--- config.mk ---
export PLATFORM = ihp-sg13g2
export DESIGN_NAME = alu_req_responder
export DESIGN_NICKNAME = d
export VERILOG_FILES = /design/src/rtl/alu_req_responder.sv
export SDC_FILE = /design/constraint.sdc
export NUM_CORES = 1
export LEC_CHECK = 0
export ABC_CLOCK_PERIOD_IN_PS = 1900
export BUFFER_PORTS_ARGS = -buffer_cell sg13g2_buf_4
export CAP_MARGIN = 5
export CORE_ASPECT_RATIO = 0.5
export CORE_MARGIN = 25
export CORE_UTILIZATION = 40
export CTS_BUF_LIST = sg13g2_buf_16
export DETAILED_ROUTE_END_ITERATION = 12
export PLACE_DENSITY = 0.66
export SYNTH_ARGS = -nofsm -noshare
export SYNTH_HDL_FRONTEND = slang
export SYNTH_SLANG_ARGS = --single-unit
--- constraint.sdc ---
create_clock -name clk -period 1.9 [get_ports clk]
set_input_delay 0.095 -clock clk [delete_from_list [all_inputs] [get_ports clk]]
set_output_delay 0.095 -clock clk [all_outputs]
set_load 0.05 [all_outputs]
--- src/rtl/alu_req_responder.sv ---
// ALU request responder: 8-op signed ALU feeding a response FIFO.
// Build option ALU_SATURATE_EN clamps overflowing arithmetic results.
module alu_req_responder #(
  parameter int WIDTH = 6,
  parameter int DEPTH = 4,
  parameter int CNT_W = 8
) (
  input  logic             clk,
  input  logic             rst,
  input  logic             in_valid,
  output logic             in_ready,
  input  logic [WIDTH-1:0] a,
  input  logic [WIDTH-1:0] b,
  input  logic [2:0]       op,
  output logic             out_valid,
  input  logic             out_ready,
  output logic [WIDTH-1:0] res,
  output logic             err,
  output logic [CNT_W-1:0] ovf_cnt
);

  localparam int AW = $clog2(DEPTH);
  localparam logic [WIDTH:0] ONE = (WIDTH+1)'(1);
  localparam logic [AW:0] FULL = (AW+1)'(DEPTH);

  logic [WIDTH:0]   xa;
  logic [WIDTH:0]   xb;
  logic [WIDTH:0]   sum;
  logic [WIDTH-1:0] val;
  logic             ovf;

  always_comb begin
    xa  = {a[WIDTH-1], a};
    xb  = {b[WIDTH-1], b};
    sum = '0;
    unique case (op)
      3'd0: sum = xa + xb;
      3'd1: sum = xa - xb;
      3'd2: sum = xa - ONE;
      3'd3: sum = xa + ONE;
      3'd4: sum = {1'b0, ~a};
      3'd5: sum = {1'b0, a & b};
      3'd6: sum = {1'b0, a | b};
      3'd7: sum = {1'b0, a ^ b};
      default: sum = '0;
    endcase
    // the extra top bit is the true sign; disagreement means overflow
    ovf = !op[2] && (sum[WIDTH] != sum[WIDTH-1]);
`ifdef ALU_SATURATE_EN
    if (ovf)
      val = sum[WIDTH] ? {1'b1, {(WIDTH-1){1'b0}}}
                       : {1'b0, {(WIDTH-1){1'b1}}};
    else
      val = sum[WIDTH-1:0];
`else
    val = sum[WIDTH-1:0];
`endif
  end

  logic [WIDTH:0]  mem [DEPTH];
  logic [AW-1:0]   rptr;
  logic [AW-1:0]   wptr;
  logic [AW:0]     cnt;
  logic [AW:0]     cnt_nxt;
  logic            push;
  logic            pop;

  assign push = in_valid && in_ready;
  assign pop  = out_valid && out_ready;

  always_comb begin
    cnt_nxt = cnt;
    if (push && !pop)
      cnt_nxt = cnt + (AW+1)'(1);
    else if (!push && pop)
      cnt_nxt = cnt - (AW+1)'(1);
  end

  always_ff @(posedge clk or posedge rst) begin
    if (rst) begin
      rptr      <= '0;
      wptr      <= '0;
      cnt       <= '0;
      in_ready  <= 1'b1;
      out_valid <= 1'b0;
      ovf_cnt   <= '0;
      for (int i = 0; i < DEPTH; i++)
        mem[i] <= '0;
    end else begin
      if (push) begin
        mem[wptr] <= {ovf, val};
        wptr      <= wptr + AW'(1);
      end
      if (pop)
        rptr <= rptr + AW'(1);
      cnt       <= cnt_nxt;
      in_ready  <= (cnt_nxt != FULL);
      out_valid <= (cnt_nxt != '0);
      if (push && ovf && (ovf_cnt != '1))
        ovf_cnt <= ovf_cnt + CNT_W'(1);
    end
  end

  assign {err, res} = mem[rptr];

endmodule
Word-level counts from Yosys, hierarchy flattened --
Cells that the tools add are included.
Storage, ports and cells: output and inout port bits 17, input bits 19, register bits after elaboration 45, word-level logic and storage cells 60
Operators by class: muxes and demuxes 9, reductions and logical operators 13, bitwise logic cells 6, $lt $le $gt $ge 3, equal/unequal tests 10, $add $sub $neg 9
Operators with widths (number):
- $pmux 7 s8 | 1
- $bwmux 28 | 1
- $mux 7 | 3
- $bmux 7 s2 | 1
- $demux 7 s2 | 1
- $eq 3x3->1 const B | 4
- $add 8x1->8 const B | 1
- $logic_and 1x1->1 | 8
- $ne 8x8->1 const B | 1
- $add 6x2->7 const B | 1
- $add 6x6->7 | 1
- $sub 6x2->7 const B | 1
- $sub 6x6->7 | 1
- $and 6x6->6 | 1
- $eq 3x2->1 const B | 2
- $ge 3x3->1 const B | 2
- $mux 3 | 2
- $not 2->3 | 2
- $not 6->6 | 1
- $or 6x6->6 | 1
- $xor 6x6->6 | 1
- $add 2x1->2 const B | 2
- $add 3x1->3 const B | 1
- $eq 3x1->1 const B | 1
- other kinds (7) | 9

Longest topological paths before layout --
Gate-level depths: netlist of run 1.
depth in word-level cells 6, depth in mapped cells 10, gate-level depth less buffers 8

Worst setup path before layout of run 1 --
No wires, ideal clock.
path kind input-to-reg, start input b[1], end register ovf_cnt[6], data arrival time 1.444 ns, setup time 0.130 ns, stages 10, path slack 0.326 ns, required time 1.770 ns, buffers on the path 2, path through buf_8 -> nor4_2 -> o21ai_1 -> a221oi_1 -> o21ai_1 -> a221oi_1 -> a221oi_1 -> buf_4 -> a21oi_1 -> xor2_1
On the way: word-level cells in the longest chain between the ends 6, elaborated cells between the ends (all ways) 7, classes of those cells 2 x add/sub; 1 x eq/ne; 1 x mux; 3 x reduce/logical
RTL lines:
- start, declared | line 13 | input logic [WIDTH-1:0] b,
- $sub 6x6->7 or $add 6x6->7 (tied branches) | line 38, 37
- $pmux 7 s8 * | line 36 | unique case (op)
- $ne 1x1->1 * | line 48 | ovf = !op[2] && (sum[WIDTH] != sum[WIDTH-1]);
- $logic_and 1x1->1 * | line 48
- $logic_and 1x1->1 * (2 in series) | line 99 | if (push && ovf && (ovf_cnt != '1))
- end signal, assigned | line 100 | ovf_cnt <= ovf_cnt + CNT_W'(1);
- end, declared | line 19 | output logic [CNT_W-1:0] ovf_cnt
Every way passes the cells marked *; elsewhere a longest branch is shown, timed or not. A chain may end at the register's enable or synchronous reset.

Worst setup path in the final report of run 1 --
start input b[3], end register ovf_cnt[6]
Same word-level chain as after synthesis.

==> results of run 1 <==
worst max-delay path: cells and delay by family:
family	cells	cell delay, ns
xor+xnor	1	0.11
simple gates	2	0.47
buf+inv	3	0.40
compound gates	5	0.62
cell usage in the layout, fill, tap and decap left out:
| master | instances |
|---|---|
| dfrbpq_1 | 45 |
| nand2_1 | 35 |
| buf_4 | 35 |
| o21ai_1 | 33 |
| buf_1 | 28 |
| a21oi_1 | 24 |
| nor2_1 | 22 |
| inv_1 | 19 |
| nand3_1 | 17 |
| mux2_1 | 14 |
| nand2b_1 | 13 |
| xnor2_1 | 13 |
| nor2b_1 | 9 |
| and2_1 | 9 |
| a221oi_1 | 9 |
| xor2_1 | 9 |
| buf_16 | 9 |
| nor3_1 | 8 |
| a22oi_1 | 8 |
| nor4_1 | 7 |
| mux4_1 | 7 |
| inv_2 | 2 |
| and3_1 | 2 |
| a21o_1 | 2 |
| nand4_1 | 2 |
| or2_1 | 2 |
| and4_1 | 1 |
| nor4_2 | 1 |
| or2_2 | 1 |
| or3_1 | 1 |
| or4_2 | 1 |
| a21oi_2 | 1 |
| buf_2 | 1 |
metal layers:
metal	vias to the layer above	track usage (%)	wire length, um
Metal5	-	0	0
Metal4	0	0	138
Metal3	40	8.009	4657
Metal2	1148	11.62	5157
Metal1	1326	-	-
final timing paths:
kind | cells past startpoint | start | slack (ns) | end
worst max-delay path | 11 | b[3] | 0.23 | ovf_cnt[6]$_DFFE_PP0P_
worst max register to register | 7 | in_ready$_DFF_PP1_ | 0.32 | ovf_cnt[6]$_DFFE_PP0P_
min in group asynchronous | 3 | rst | 0.39 | cnt[2]$_DFF_PP0_
worst min register to register | 2 | mem[11]$_DFFE_PP0P_ | 0.28 | mem[11]$_DFFE_PP0P_
max in group asynchronous | 4 | rst | 1.20 | mem[20]$_DFFE_PP0P_
worst min-delay path | 3 | out_ready | 0.13 | rptr[1]$_DFFE_PP0P_
sequential cells by signal, summed over array words and instances, names as in the netlist:
register,count
wptr,2
mem,28
in_ready,1
out_valid,1
cnt,3
ovf_cnt,8
rptr,2
where the power goes:
| group | total, W | internal, W | switching, W |
|---|---|---|---|
| clock | 0.000981 | 0.000692 | 0.000288 |
| combinational | 0.00138 | 0.000658 | 0.000718 |
| sequential | 0.00208 | 0.00185 | 0.000226 |
cells by family after synthesis:
logic type,Yosys count
buf+inv,35
simple gates,131
mux,21
flops,45
compound gates,77
xor+xnor,22
final cells by class:
class	count	area [um2]	area share (%)
Clock buffer	9	408.2	6.579
Sequential cell	45	2205	35.53
Timing Repair Buffer	64	720.3	11.61
Inverter	18	101.6	1.637
Multi-Input combinational cell	251	2754	44.39
Clock inverter	3	16.33	0.2632
metrics by stage:
stage               total power [W]  hold slack [ns]  instances
floorplan                  0.003014           0.2202        331
global placement           0.003433           0.2722        378
detailed placement         0.003476           0.2790        378
CTS                        0.004466           0.1233        390
global route               0.004627           0.1173        390
finish                     0.004436           0.1320        390
==> impl_metrics.csv, run 1 <==
group,metric,value,unit
run_status,status,"complete, no violations",
synthesis,yosysMostFrequentCell,"dfrbpq_1",
global_routing,grt.total_usage,4.812,%
floorplan,die_area,27710,um2
synthesis,syn_area_per_cell,15.81,um2
sta,timing.final.crit_period,1.668,ns
critical_path,cp.required,1.93,ns
sta,drv_fanout,0,
synthesis,synthFlopType,"dfrbpq_1",
placement,hpwl,7873,um
sta,finalCritPeriodShare,87.79,%
critical_path,crit_path_end_kind,"flip-flop",
critical_path,critPathKind,"in2reg",
routing,drt.antenna.violating_nets,0,
cts,clkLatencyLatePin,0.16,ns
cts,clkTransAtPathRegs,0.02,ns
routing,dr.first_iter.drc_count,155,
critical_path,cp_cell_sequence,"buf_4, nor4_2, and2_1, a221oi_1, buf_1, o21ai_1, a221oi_1, a221oi_1, buf_1, a21oi_1, xor2_1",
critical_path,crit_top_cell,"a221oi_1",
placement,globalplace.congestion,0.4762,
synthesis,yosys-top-cells-count,"dfrbpq_1, nand2_1, o21ai_1",
pwr,irDropWorstVdd,5.882,mV
global_routing,grt_pass1_vias,2513,
sta,maxSlewHeadroom,83.14,%
sta,worst_slack,0.2320,ns
cts,ctsHoldBuffers,0,
placement,place_ws,0.1032,ns
floorplan,fp.dieW,211.8,um
synthesis,synthMuxAreaShare,9.952,%
finish,n_antenna_cell,0,
routing,num_vias,2514,
global_routing,grt_pass1_wl,15930,um
sta,final.setup_skew,0.003505,ns
finish,final_util,48.47,%
critical_path,critPathSlowestCell,"nor4_2",
placement,port_buffers,35,
synthesis,synth_xor_area_share,6.103,%
floorplan,rows,21,
cts,clkSinkCount,45,
critical_path,crit_fanout,7,
synthesis,syn_area,5233,um2
cts,cts_tree,"done",
sta,setup_viol,0,
sta,hold_violations,0,
global_routing,antenna_found_initial,0,
worst_hold_path,hp-class,"in2reg",
sta,rsz0062_at_grt,"no",
pwr,power_density,714.9,nW/um2
synthesis,yosysTopAreaCellShare,42.13,%
cts,cts_resized,0,
synthesis,synth_comb_area_leader,"simple AND/OR/NAND/NOR gates",
pwr,p_leak,452.5,nW
routing,drc,0,
routing,drt-total-wl,9953,um
floorplan,io_pins,36,
cts,htreeDepth,3,
cts,cts_inserted_buffers,9,
cts,clock_path_buffers,2,
floorplan,die-height,130.9,um
synthesis,yosys.area_share.simple,21.78,%
synthesis,ys.warnings.count,1,
floorplan,start_util,40.87,%
finish,drive_gt1_share,13.08,%
synthesis,ys_seq_area_share,42.13,%
synthesis,ys_top_cells_by_area,"dfrbpq_1, o21ai_1, mux4_1, nand2_1, mux2_1",
cts,cts_setup_buffers,0,
critical_path,start_kind,"input pin",
placement,placed_area,5781,um2
finish,final_nets,408,
global_routing,grt_max_degree,9,
floorplan,core,12800,um2
routing,viasPerCell,6.446,
floorplan,taps,0,
sta,max_slew.worst_pin.slew,0.4227,ns
sta,setup_tns,0,ns
critical_path,arrival,1.70,ns
routing,dr.pass1.iters,4,
sta,maxSlewViolCount,0,
synthesis,synth_cell_types,33,
finish,stdcell_area,6205,um2
critical_path,slowest_delay,0.27,ns
synthesis,syn_inst,331,
routing,wl_per_cell,25.52,um
synthesis,ys_ff_latch,45,
sta,fmaxAchievable,599.5,MHz
synthesis,synth_fp_nets,350,
job,maxCapViolations,0,
finish,area_growth,18.59,%
cts,root_buffer,"buf_16",
finish,final.fill_count,745,
global_routing,grt-ovfl-total,0,
synthesis,synth_compound_area_share,14.80,%
synthesis,synth_top_cell_by_area,"dfrbpq_1",
(Power assumes the default switching activity.)
==> inputs of run 2 (changes only) <==
--- a/config.mk
+++ b/config.mk
@@ -13,6 +13,7 @@
 export CORE_UTILIZATION = 40
 export CTS_BUF_LIST = sg13g2_buf_16
 export DETAILED_ROUTE_END_ITERATION = 12
+export GPL_TIMING_DRIVEN = 0
 export PLACE_DENSITY = 0.66
 export SYNTH_ARGS = -nofsm -noshare
 export SYNTH_HDL_FRONTEND = slang
==> impl_metrics.csv, run 2 (synthesis gave the netlist of run 1 again) <==
group,metric,value,unit
cts,cts_inserted_buffers,9,
sta,setup_viol,0,
sta,maxSlewViolCount,0,
placement,hpwl,8309,um
cts,cts_resized,0,
critical_path,start_kind,"input pin",
placement,port_buffers,32,
global_routing,antenna_found_initial,0,
finish,final.fill_count,729,
finish,final_util,49.31,%
cts,root_buffer,"buf_16",
global_routing,grt.total_usage,5.201,%
floorplan,rows,21,
run_status,status,"complete, no violations",
worst_hold_path,holdCritStartpoint,"out_ready",
routing,dr.first_iter.drc_count,165,
global_routing,grt_pass1_wl,16930,um
critical_path,critPathSlowestCell,"nor4_2",
routing,drc,0,
worst_hold_path,min_path_cells,3,
cts,ctsHoldBuffers,0,
floorplan,die_area,27710,um2
finish,final_nets,419,
critical_path,startpoint,"b[1]",
finish,final_common_cell,"dfrbpq_1",
critical_path,cp_cell_sequence,"buf_8, buf_1, nor4_2, and2_1, a221oi_1, o21ai_1, o21ai_1, a221oi_1, buf_4, a21oi_1, xor2_1",
floorplan,fp.dieW,211.8,um
cts,clkTransAtPathRegs,0.02,ns
job,maxCapViolations,0,
routing,viasPerCell,6.678,
finish,regArea,2205,um2
pwr,p_leak,449.9,nW
cts,clock_path_buffers,2,
critical_path,regToRegSetupSlack,0.35,ns
finish,final_cell_mix,"dfrbpq_1, buf_1, nand2_1, buf_4, o21ai_1",
critical_path,arrival,1.81,ns
sta,maxSlewHeadroom,83.74,%
critical_path,crit_path_end_kind,"flip-flop",
finish,area_growth,20.63,%
cts,clkSinkCount,45,
placement,placed_cells,386,
floorplan,io_pins,36,
floorplan,core,12800,um2
floorplan,die-height,130.9,um
floorplan,start_util,40.87,%
placement,placed_area,5864,um2
critical_path,critPathKind,"in2reg",
sta,timing.final.crit_period,1.781,ns
critical_path,ff2ff_path_depth,7,
critical_path,cp.required,1.93,ns
finish,largestRegisters,"mem (28), ovf_cnt (8), cnt (3)",
cts,clkLatencyLatePin,0.16,ns
critical_path,crit_fanout,8,
finish,multi_input_area,2754,um2
finish,instances_no_fill,401,
critical_path,slowest_delay,0.28,ns
finish,n_antenna_cell,0,
routing,dr.pass1.iters,4,
critical_path,r2r-end,"mem[26]$_DFFE_PP0P_",
critical_path,r2r_start,"in_ready$_DFF_PP1_",
pwr,irDropWorstVdd,8.297,mV
placement,globalplace.congestion,0.4752,
sta,drv_fanout,0,
sta,fmaxAchievable,561.6,MHz
routing,wl_per_cell,26.66,um
sta,hold_violations,0,
worst_hold_path,hp-class,"in2reg",
floorplan,taps,0,
routing,drt-total-wl,10690,um
routing,num_vias,2678,
finish,largest_reg_flops,28,
sta,final.setup_skew,0.001790,ns
finish,max_flop_register,"mem",
global_routing,grt-ovfl-total,0,
finish,stdcell_area,6312,um2
routing,drt.antenna.violating_nets,0,
pwr,power_density,706.2,nW/um2
worst_hold_path,holdPathEnd,"rptr[1]$_DFFE_PP0P_",
global_routing,grt_pass1_vias,2654,
finish,drive_gt1_share,13.22,%
cts,htreeDepth,3,
sta,max_slew.worst_pin.slew,0.4076,ns
sta,finalCritPeriodShare,93.72,%
global_routing,grt_max_degree,9,
cts,cts_tree,"done",
[run 2: final cells by class]
cell class	count	share of cell area [%]
Clock inverter	3	0.2587
Inverter	18	1.610
Buffer	17	2.731
Timing Repair Buffer	58	10.38
Sequential cell	45	34.92
Clock buffer	9	6.467
Multi-Input combinational cell	251	43.63
[run 2: worst max path at each step]
stage,endpoint,slack (ns)
final,ovf_cnt[3]$_DFFE_PP0P_,0.12
after global routing,ovf_cnt[3]$_DFFE_PP0P_,-0.01
after CTS,ovf_cnt[3]$_DFFE_PP0P_,0.08
after detailed placement,ovf_cnt[3]$_DFFE_PP0P_,-0.08
after global placement,ovf_cnt[6]$_DFFE_PP0P_,0.14
after floorplan,ovf_cnt[6]$_DFFE_PP0P_,0.33
[run 2: metrics by stage]
step	hold WS, ns	TNS [ns]	setup slack (ns)	power (W)
after floorplan	0.2202	0	0.3265	0.003014
after global placement	0.2717	0	0.1394	0.003430
after detailed placement	0.2788	-0.4371	-0.08160	0.003488
after CTS	0.1250	0	0.08065	0.004487
after global routing	0.1398	-0.02044	-0.01141	0.004661
final	0.1366	0	0.1194	0.004458
[run 2: timing repair]
action | 4_1_cts | 5_1_grt
setup buffers | 0 | 3
endpoints found under the setup margin | 0 | 18
hold endpoints to repair | 0 | 0
[run 2: power by group]
| part | total [W] | internal (W) | switching (W) |
|---|---|---|---|
| sequential | 0.00200 | 0.00185 | 0.000152 |
| combinational | 0.00147 | 0.000675 | 0.000797 |
| clock | 0.000981 | 0.000692 | 0.000288 |
[run 2: routing by layer]
metal   wire, um  global-route usage, %
Metal3      4973                  8.465
Metal5         9                      0
Metal4       491                 0.1105
Metal2      5216                  12.70
[run 2: critical path, delay by kind of cell]
| kind | cells | cell delay, ns |
|---|---|---|
| AOI/OAI and AO/OA | 5 | 0.77 |
| xor gates and xnor gates | 1 | 0.11 |
| buffers and inverters | 3 | 0.36 |
| and+or+nand+nor | 2 | 0.48 |
